<file path="src/rtl/fetch_ctrl_if.sv">
// Fetch-stage bus bundle: PC-register control, instruction-memory handshake
// and the decode-facing instruction register. The fetch controller is the
// master; the surrounding PC register, memory and decode form the slave side.
interface fetch_ctrl_if #(
  parameter int XLEN  = 32,
  parameter int CNT_W = 16
);
  // PC register control
  logic [XLEN-1:0]  pc_in;
  logic             take_branch;
  logic [XLEN-1:0]  branch_target;
  logic             stallF;
  // Redirect from execute
  logic             redirect_valid;
  logic [XLEN-1:0]  redirect_target;
  // Instruction memory
  logic             imem_req;
  logic [XLEN-1:0]  imem_addr;
  logic             imem_gnt;
  logic             imem_rvalid;
  logic [XLEN-1:0]  imem_rdata;
  // Decode side
  logic             instr_valid;
  logic [XLEN-1:0]  instr;
  logic [XLEN-1:0]  instr_pc;
  logic             instr_ready;
  // Performance monitor
  logic [CNT_W-1:0] squash_cnt;

  modport master (
    input  pc_in, redirect_valid, redirect_target,
           imem_gnt, imem_rvalid, imem_rdata, instr_ready,
    output take_branch, branch_target, stallF,
           imem_req, imem_addr, instr_valid, instr, instr_pc, squash_cnt
  );

  modport slave (
    output pc_in, redirect_valid, redirect_target,
           imem_gnt, imem_rvalid, imem_rdata, instr_ready,
    input  take_branch, branch_target, stallF,
           imem_req, imem_addr, instr_valid, instr, instr_pc, squash_cnt
  );
endinterface

</file>
<file path="src/rtl/fetch_ctrl.sv">
// Fetch-stage sequencer: keeps one instruction-memory request in flight,
// buffers one fetched instruction for decode, and flushes/squashes on
// execute redirects while counting every discarded fetch.
module fetch_ctrl #(
  parameter int XLEN  = 32,
  parameter int CNT_W = 16
) (
  input  logic          clk,
  input  logic          rst,
  fetch_ctrl_if.master  bus
);

  typedef enum logic {S_REQ, S_WAIT} state_t;

  state_t          state, state_nxt;
  logic            drop;        // one stale response still to be discarded
  logic [XLEN-1:0] req_pc;      // address of the request in flight

  logic buf_free;
  logic req_ok;
  logic accept;
  logic resp;
  logic load;
  logic resp_drop;
  logic flush;

  // Handshake qualifiers shared by the datapath and the FSM
  always_comb begin
    buf_free  = !bus.instr_valid || bus.instr_ready;
    req_ok    = !rst && (state == S_REQ) && buf_free && !bus.redirect_valid;
    accept    = req_ok && bus.imem_gnt;
    // Responses are only meaningful while waiting; one arriving in S_REQ
    // (e.g. a late reply after reset) is ignored.
    resp      = (state == S_WAIT) && bus.imem_rvalid;
    load      = resp && !drop && !bus.redirect_valid;
    resp_drop = resp && (drop || bus.redirect_valid);
    flush     = bus.redirect_valid && bus.instr_valid;
  end

  // State register
  // NOTE: sequential state uses non-blocking assignments so every flop
  // samples pre-edge values regardless of block evaluation order.
  always_ff @(posedge clk or posedge rst) begin
    if (rst) state <= S_REQ;
    else     state <= state_nxt;
  end

  // Next-state logic: leave S_REQ on a grant, leave S_WAIT on any response
  always_comb begin
    // NOTE: default first so no path leaves state_nxt unassigned (no latch).
    state_nxt = state;
    unique case (state)
      S_REQ:  if (accept)          state_nxt = S_WAIT;
      S_WAIT: if (bus.imem_rvalid) state_nxt = S_REQ;
      default:                     state_nxt = S_REQ;
    endcase
  end

  // Output logic: memory request and PC-register control
  always_comb begin
    bus.imem_req      = req_ok;
    bus.imem_addr     = bus.pc_in;
    bus.take_branch   = !rst && bus.redirect_valid;
    bus.branch_target = {bus.redirect_target[XLEN-1:2], 2'b00};
    // PC moves on a grant (to PC+4) or on a redirect (to the target).
    bus.stallF        = rst || !(bus.redirect_valid || accept);
  end

  // Stale-response tracker: set by a redirect while a request is in flight
  always_ff @(posedge clk or posedge rst) begin
    if (rst) begin
      drop <= 1'b0;
    end else if (state == S_WAIT) begin
      if (bus.imem_rvalid)         drop <= 1'b0;
      else if (bus.redirect_valid) drop <= 1'b1;
    end
  end

  // Capture the address of each accepted request for tagging its response
  always_ff @(posedge clk or posedge rst) begin
    if (rst)         req_pc <= '0;
    else if (accept) req_pc <= bus.pc_in;
  end

  // Decode output register: a load wins over consumption and flush
  always_ff @(posedge clk or posedge rst) begin
    if (rst) begin
      bus.instr_valid <= 1'b0;
      bus.instr       <= '0;
      bus.instr_pc    <= '0;
    end else if (load) begin
      bus.instr_valid <= 1'b1;
      bus.instr       <= bus.imem_rdata;
      bus.instr_pc    <= req_pc;
    end else if (bus.redirect_valid || bus.instr_ready) begin
      bus.instr_valid <= 1'b0;
    end
  end

  // Squash counter: buffer flush and response drop may both occur in a cycle
  always_ff @(posedge clk or posedge rst) begin
    if (rst) bus.squash_cnt <= '0;
    else     bus.squash_cnt <= bus.squash_cnt + CNT_W'(flush) + CNT_W'(resp_drop);
  end

endmodule

</file>
<file path="src/flat_wrapper.sv">
// flat-port wrapper written by rule: the top's interface ports become plain ports
module fetch_ctrl_flat 
#(
  parameter int XLEN  = 32,
  parameter int CNT_W = 16
)
  (clk, rst, bus_pc_in, bus_redirect_valid, bus_redirect_target, bus_imem_gnt, bus_imem_rvalid, bus_imem_rdata, bus_instr_ready, bus_take_branch, bus_branch_target, bus_stallF, bus_imem_req, bus_imem_addr, bus_instr_valid, bus_instr, bus_instr_pc, bus_squash_cnt);
  fetch_ctrl_if #(.XLEN(XLEN), .CNT_W(CNT_W)) bus_i ();
  input  logic clk;
  input  logic rst;
  input wire logic [$bits(bus_i.pc_in)-1:0] bus_pc_in;
  input wire logic [$bits(bus_i.redirect_valid)-1:0] bus_redirect_valid;
  input wire logic [$bits(bus_i.redirect_target)-1:0] bus_redirect_target;
  input wire logic [$bits(bus_i.imem_gnt)-1:0] bus_imem_gnt;
  input wire logic [$bits(bus_i.imem_rvalid)-1:0] bus_imem_rvalid;
  input wire logic [$bits(bus_i.imem_rdata)-1:0] bus_imem_rdata;
  input wire logic [$bits(bus_i.instr_ready)-1:0] bus_instr_ready;
  output wire logic [$bits(bus_i.take_branch)-1:0] bus_take_branch;
  output wire logic [$bits(bus_i.branch_target)-1:0] bus_branch_target;
  output wire logic [$bits(bus_i.stallF)-1:0] bus_stallF;
  output wire logic [$bits(bus_i.imem_req)-1:0] bus_imem_req;
  output wire logic [$bits(bus_i.imem_addr)-1:0] bus_imem_addr;
  output wire logic [$bits(bus_i.instr_valid)-1:0] bus_instr_valid;
  output wire logic [$bits(bus_i.instr)-1:0] bus_instr;
  output wire logic [$bits(bus_i.instr_pc)-1:0] bus_instr_pc;
  output wire logic [$bits(bus_i.squash_cnt)-1:0] bus_squash_cnt;
  assign bus_i.pc_in = bus_pc_in;
  assign bus_i.redirect_valid = bus_redirect_valid;
  assign bus_i.redirect_target = bus_redirect_target;
  assign bus_i.imem_gnt = bus_imem_gnt;
  assign bus_i.imem_rvalid = bus_imem_rvalid;
  assign bus_i.imem_rdata = bus_imem_rdata;
  assign bus_i.instr_ready = bus_instr_ready;
  assign bus_take_branch = bus_i.take_branch;
  assign bus_branch_target = bus_i.branch_target;
  assign bus_stallF = bus_i.stallF;
  assign bus_imem_req = bus_i.imem_req;
  assign bus_imem_addr = bus_i.imem_addr;
  assign bus_instr_valid = bus_i.instr_valid;
  assign bus_instr = bus_i.instr;
  assign bus_instr_pc = bus_i.instr_pc;
  assign bus_squash_cnt = bus_i.squash_cnt;
  fetch_ctrl #(.XLEN(XLEN), .CNT_W(CNT_W)) u_core (.clk(clk), .rst(rst), .bus(bus_i));
endmodule
</file>
<file path="config.mk">
export PLATFORM = ihp-sg13g2
export DESIGN_NAME = fetch_ctrl_flat
export DESIGN_NICKNAME = d
export VERILOG_FILES = /design/src/rtl/fetch_ctrl_if.sv /design/src/rtl/fetch_ctrl.sv /design/src/flat_wrapper.sv
export SDC_FILE = /design/constraint.sdc
export NUM_CORES = 1
export LEC_CHECK = 0
export BUFFER_PORTS_ARGS = -buffer_cell sg13g2_buf_4
export CORE_MARGIN = 20
export CORE_UTILIZATION = 41
export DETAILED_ROUTE_END_ITERATION = 10
export PLACE_DENSITY = 0.75
export SETUP_SLACK_MARGIN = 0.1
export SYNTH_ARGS = -nofsm -noshare
export SYNTH_HDL_FRONTEND = slang
export SYNTH_SLANG_ARGS = --single-unit
</file>
<file path="constraint.sdc">
create_clock -name clk -period 3.3 [get_ports clk]
set_input_delay 0.165 -clock clk [delete_from_list [all_inputs] [get_ports clk]]
set_output_delay 0.165 -clock clk [all_outputs]
set_load 0.02 [all_outputs]
</file>
==> results of run 1 <==
==> sequential cells by signal, indices dropped and copies added, names as in the netlist <==
signal and cells:
u_core.drop 1, u_core.state 1, u_core.bus.instr 32, u_core.bus.instr_valid 1, u_core.bus.squash_cnt 16, u_core.bus.instr_pc 32, u_core.req_pc 32
==> final cells by class <==
cell class / instances / area [um^2] / share of cell area
clock buffers: 49 / 1500 / 0.111
clock inverters: 13 / 70.8 / 0.00521
inverters: 3 / 16.3 / 0.00120
multi-input cells: 159 / 2450 / 0.181
flip-flops and latches: 115 / 5630 / 0.415
tie cells: 2 / 14.5 / 0.00107
repair buffers: 277 / 3880 / 0.286
==> kinds of logic after synthesis <==
kind of cell	share of synthesized area
DFF	0.634
and+or+nand+nor	0.0466
other	0.000817
xor gates and xnor gates	0.0278
muxes	0.197
buffers and inverters	0.0885
AOI/OAI and AO/OA	0.00531
==> layer usage <==
metal / GRT usage / vias to the layer above / wire length [um]
Metal1: - / 1787 / -
Metal2: 0.188 / 1547 / 10700
Metal3: 0.118 / 25 / 8510
Metal4: 0.00130 / 2 / 76
Metal5: 0 / - / 5
==> cell usage in the layout, fill, tap and decap left out, types with 2 or more instances in the layout <==
master / instances
a21oi_1: 2
and2_1: 5
and4_1: 2
buf_1: 34
buf_16: 16
buf_4: 185
buf_8: 33
dfrbpq_1: 115
dlygate4sd3_1: 58
inv_1: 16
mux2_1: 93
mux2_2: 3
nand2_1: 5
nand3_1: 5
nand4_1: 15
o21ai_1: 2
tielo: 2
xnor2_1: 16
==> metrics by stage <==
step           utilization  hold WS, ns  power [uW]  cells  setup slack, ns
2_1_floorplan            -        0.244        3240    358            0.406
3_3_place_gp         0.524        0.275        3840    498             1.75
3_5_place_dp         0.524        0.277        3860    498             1.71
4_1_cts              0.641    0.0000503        5920    615             1.73
5_1_grt              0.643      0.00327        6100    618             1.64
6_report             0.643       0.0152        5880    618             1.73
==> power by group through the flow <==
stage / clock [uW] / combinational (uW) / sequential, uW
floorplan: 0 / 331 / 2910
global placement: 0 / 1120 / 2710
detailed placement: 0 / 1130 / 2730
CTS: 2020 / 1180 / 2720
global route: 2100 / 1240 / 2760
finish: 2000 / 1170 / 2720
==> path summary, 6_finish.rpt <==
kind	startpoint	slack [ns]	to
max	bus_redirect_valid	1.73	u_core.req_pc[8]
min	bus_pc_in[19]	0.02	u_core.req_pc[19]
max reg2reg	u_core.state	1.87	u_core.bus.instr[21]
min reg2reg	u_core.bus.squash_cnt[15]	0.28	u_core.bus.squash_cnt[15]
max in group asynchronous	rst	2.12	u_core.bus.instr[21]
min in group asynchronous	rst	0.18	u_core.req_pc[28]
==> results.cfg, run 1 <==
[global_route]
grtUsageTotal = 0.0750
overflow = 0
grt_pass1_wl_um = 29200
grt_pass1_vias = 3884
grt_max_degree = 17
antenna_found_initial = 0

[final_layout]
design_area_um2 = 13600
drive_gt1_frac = 0.390
fillers = 895
syn2layout_area_growth_pct = 52.8
nets = 709
antennaDiodeCount = 0

[critical_path]
endpoint_kind = register
cp.depth = 9
crit_family = buffers and inverters
reg2regPathDepth = 5
critPathLaunchType = input pin
critPathMaxStageDelay_ns = 0.36
cpMostUsedCell = buf_1
slowest_stage = dlygate4sd3_1
cp_cell_sequence = dlygate4sd3_1 > buf_4 > buf_1 > nor2_2 > and3_2 > nand2_2 > buf_1 > buf_1 > mux2_1
cp_max_fo = 8
arrival_ns = 1.81
critPathBufInv = 5
cp.required_ns = 3.54
critical_path_class = input pin to register

[logic_synthesis]
synth_ff_type = dfrbpq_1
netlist_area_um2 = 8880
syn_area_per_cell_um2 = 24.9
synth.most_common_cell = dfrbpq_1
synth_cell_type_count = 29
synth_top_area_cell = dfrbpq_1
ys_seq_area_frac = 0.634
synth.cells.most_frequent = dfrbpq_1, mux2_1, buf_1
netlist_top_cells_area = dfrbpq_1, mux2_1, buf_1
synth_seq_cells = 115
synth_top_area_share = 0.634
synth_cells = 357
ys_warn_count = 1

[detailed_routing]
routedWlPerCell_um = 31.2
ant_nets = 0
avgViaCountPerCell = 5.44
drcViolationCount = 0
vias = 3361
drt_wl_total_um = 19300
initialDrtViolationCount = 158
drtPass1Iterations = 4

[placed_design]
globalplace.congestion = 0.550
dp_hpwl_um = 13900
io_buffers = 185
placed_area_um2 = 11100

[floorplanning]
core-area_um2 = 21100
initial_core_util = 0.421
nWellTaps = 0
die_w_um = 187
io_pins = 250
die_area_um2 = 35000
die_h_um = 187
rows = 38

[timing]
slew_viol_final = 0
hold_viol_final = 0
tightest_slew_ns = 0.448
fin_skew_ns = 0.00413
drv_fanout = 1
fin_crit_ns = 1.57
finalSetupViolations = 0
slew_headroom = 0.821
fmax_mhz = 637
rsz0062_at_grt = false
finalCritPeriodShare = 0.476
fin_tns_setup_ns = 0

[power_and_ir_drop]
power_density_nw_per_um2 = 433
vdd_drop_max_uv = 6260
p_int_uw = 4650
p_seq_frac = 0.462
p_switching_uw = 1230
p_leak_uw = 0.635
sw_frac_of_total = 0.209
power_frac_comb = 0.198
clockPowerShare = 0.340

[clocking]
clkSinkCount = 115
clk_pin_slew_ns = 0.02
holdBufCountCts = 55
numCtsBuffers = 49
htreeDepth = 5
clock_latency_ns = 0.36
cts-resized-gates = 0
cts_tree = done
postCtsSetupBuffers = 0
cts.path.max_buffers = 3
root_buffer = buf_8

[run_status]
status = finished with violations
violations = max-fanout violations

[hold_path]
hold_depth = 2
hp-class = input pin to register

[run]
cap_violations = 0
(Power assumes the default switching activity.)
==> inputs of run 2 (changes only) <==
Settings changed: PLACE_DENSITY 0.75 to 0.77.
Clock period 3.3 ns to 1.3 ns, I/O delays scaled along.
==> run 2 against run 1 <==
- final cell count up 2.9%
- critical path depth fell by 3
- largest cell class unchanged
- first-iteration DRC count down 13%
- sequential cell count did not move
- sequential share of layout area shrank 0.88 points
- the flow still finishes with violations (max-fanout violations)
- final area grew 2.2%
- clock skew is essentially flat
- combinational power grew to 2.5 times the previous value
==> results.cfg, run 2 (synthesis gave the netlist of run 1 again) <==
[floorplanning]
nWellTaps = 0
initial_core_util = 0.421
die_area_um2 = 35000
io_pins = 250
die_w_um = 187
core-area_um2 = 21100
die_h_um = 187
rows = 38

[power_and_ir_drop]
clockPowerShare = 0.339
p_leak_uw = 0.623
vdd_drop_max_uv = 17200
p_int_uw = 11800
power_density_nw_per_um2 = 1080
power_frac_comb = 0.198
sw_frac_of_total = 0.212
p_switching_uw = 3180
p_seq_frac = 0.463

[clocking]
postCtsSetupBuffers = 0
clkSinkCount = 115
root_buffer = buf_8
clk_pin_slew_ns = 0.02
cts.path.max_buffers = 3
htreeDepth = 5
cts_tree = done
numCtsBuffers = 49
clock_latency_ns = 0.36

[final_layout]
antennaDiodeCount = 0
syn2layout_area_growth_pct = 56.2
top_regs = u_core.bus.instr x32, u_core.bus.instr_pc x32, u_core.req_pc x32
nets = 727
final_cell_mix = buf_4, dfrbpq_1, mux2_1
drive_gt1_frac = 0.407
final_util = 0.658
layout_commonest_cell = buf_4

[global_route]
grtUsageTotal = 0.0788
overflow = 0
grt_max_degree = 17
grt_pass1_wl_um = 30200
grt_pass1_vias = 3907
antenna_found_initial = 0

[timing]
slew_viol_final = 0
fin_skew_ns = 0.00430
slew_headroom = 0.906
fin_crit_ns = 1.11
drv_fanout = 1
fin_tns_setup_ns = 0
rsz0062_at_grt = false
hold_viol_final = 0
finalSetupViolations = 0
finalCritPeriodShare = 0.856
tightest_slew_ns = 0.236
fmax_mhz = 898

[critical_path]
critPathLaunchType = register
crit_family = simple AND/OR/NAND/NOR gates
cp_cell_sequence = nor2_2 > and3_2 > nand2_2 > buf_8 > buf_4 > mux2_1
cp.required_ns = 1.54
slowest_stage = dfrbpq_2
critical_path_class = register to register
cp_max_fo = 8
critPathBufInv = 2
endpoint_kind = register
arrival_ns = 1.35
critPathMaxStageDelay_ns = 0.22

[placed_design]
globalplace.congestion = 0.558
dp_hpwl_um = 14300
io_buffers = 185

[detailed_routing]
wl_metal2_um = 11900
avgViaCountPerCell = 5.42
ant_nets = 0
drtPass1Iterations = 4
drt_wl_total_um = 20500
initialDrtViolationCount = 137
vias = 3448
wl_metal3_um = 8500
routedWlPerCell_um = 32.3
drcViolationCount = 0
wl_metal4_um = 123

[hold_path]
hp-class = input pin to register

[run]
cap_violations = 0

[run_status]
violations = max-fanout violations
status = finished with violations
## run 2: cell types whose count changed in the layout (fill, tap and decap cells not counted), sizes merged
cell         change
dlygate4sd3     +10
buf              +8
## run 2: layout make-up
type / instances / area (um^2)
Inverter: 3 / 29.0
Fill cell: 877 / 7220
Clock buffer: 49 / 1500
Sequential cell: 115 / 5640
Clock inverter: 13 / 70.8
Timing Repair Buffer: 295 / 4160
Tie cell: 2 / 14.5
Multi-Input combinational cell: 159 / 2460
## run 2: worst min-delay path, stage by stage
cell     delay, ns
buf_4         0.06
nand2_2       0.09
mux2_1        0.12
## run 2: timing repair
action                                  in CTS  in global routing
endpoints found under the setup margin      28                 50
pin swaps                                    0                  0
hold buffers                                68                  0
gates resized for setup                      5                  4
endpoints found under the hold margin       68                  0
## run 2: final timing paths
path	from	to	slack, ns	depth (start not counted)
max reg2reg	u_core.state	u_core.req_pc[13]	0.19	6
max	u_core.state	u_core.req_pc[13]	0.19	6
min reg2reg	u_core.bus.squash_cnt[15]	u_core.bus.squash_cnt[15]	0.28	1
min in group asynchronous	rst	u_core.bus.instr_valid	0.30	3
max in group asynchronous	rst	u_core.bus.instr[24]	0.29	6
min	bus_imem_gnt	u_core.req_pc[1]	0.04	3
## run 2: metrics by stage
stage	setup WS, ns	power, uW	hold WS, ns	area (um^2)	cells
detailed placement	0.0704	9830	0.130	11200	506
global placement	0.126	9740	0.130	11200	506
finish	0.187	15000	0.0420	13900	636
floorplan	0.232	8200	0.144	8900	358
global route	0.104	15500	0.0483	13900	636
CTS	0.109	15100	0.0435	13900	636
## run 2: power groups by stage
stage / Combinational (uW) / Clock, uW / Sequential, uW
finish: 2970 / 5090 / 6940
global placement: 2810 / 0 / 6920
global route: 3160 / 5330 / 7050
floorplan: 842 / 0 / 7350
CTS: 3000 / 5140 / 6950
detailed placement: 2860 / 0 / 6960
## run 2: metal layers
| layer | part of all wire | GRT usage | up-vias |
|---|---|---|---|
| Metal4 | 0.0060 | 0.00156 | 0 |
| Metal1 | - | - | 1832 |
| Metal5 | 0 | 0 | - |
| Metal3 | 0.41 | 0.115 | 28 |
| Metal2 | 0.58 | 0.210 | 1588 |
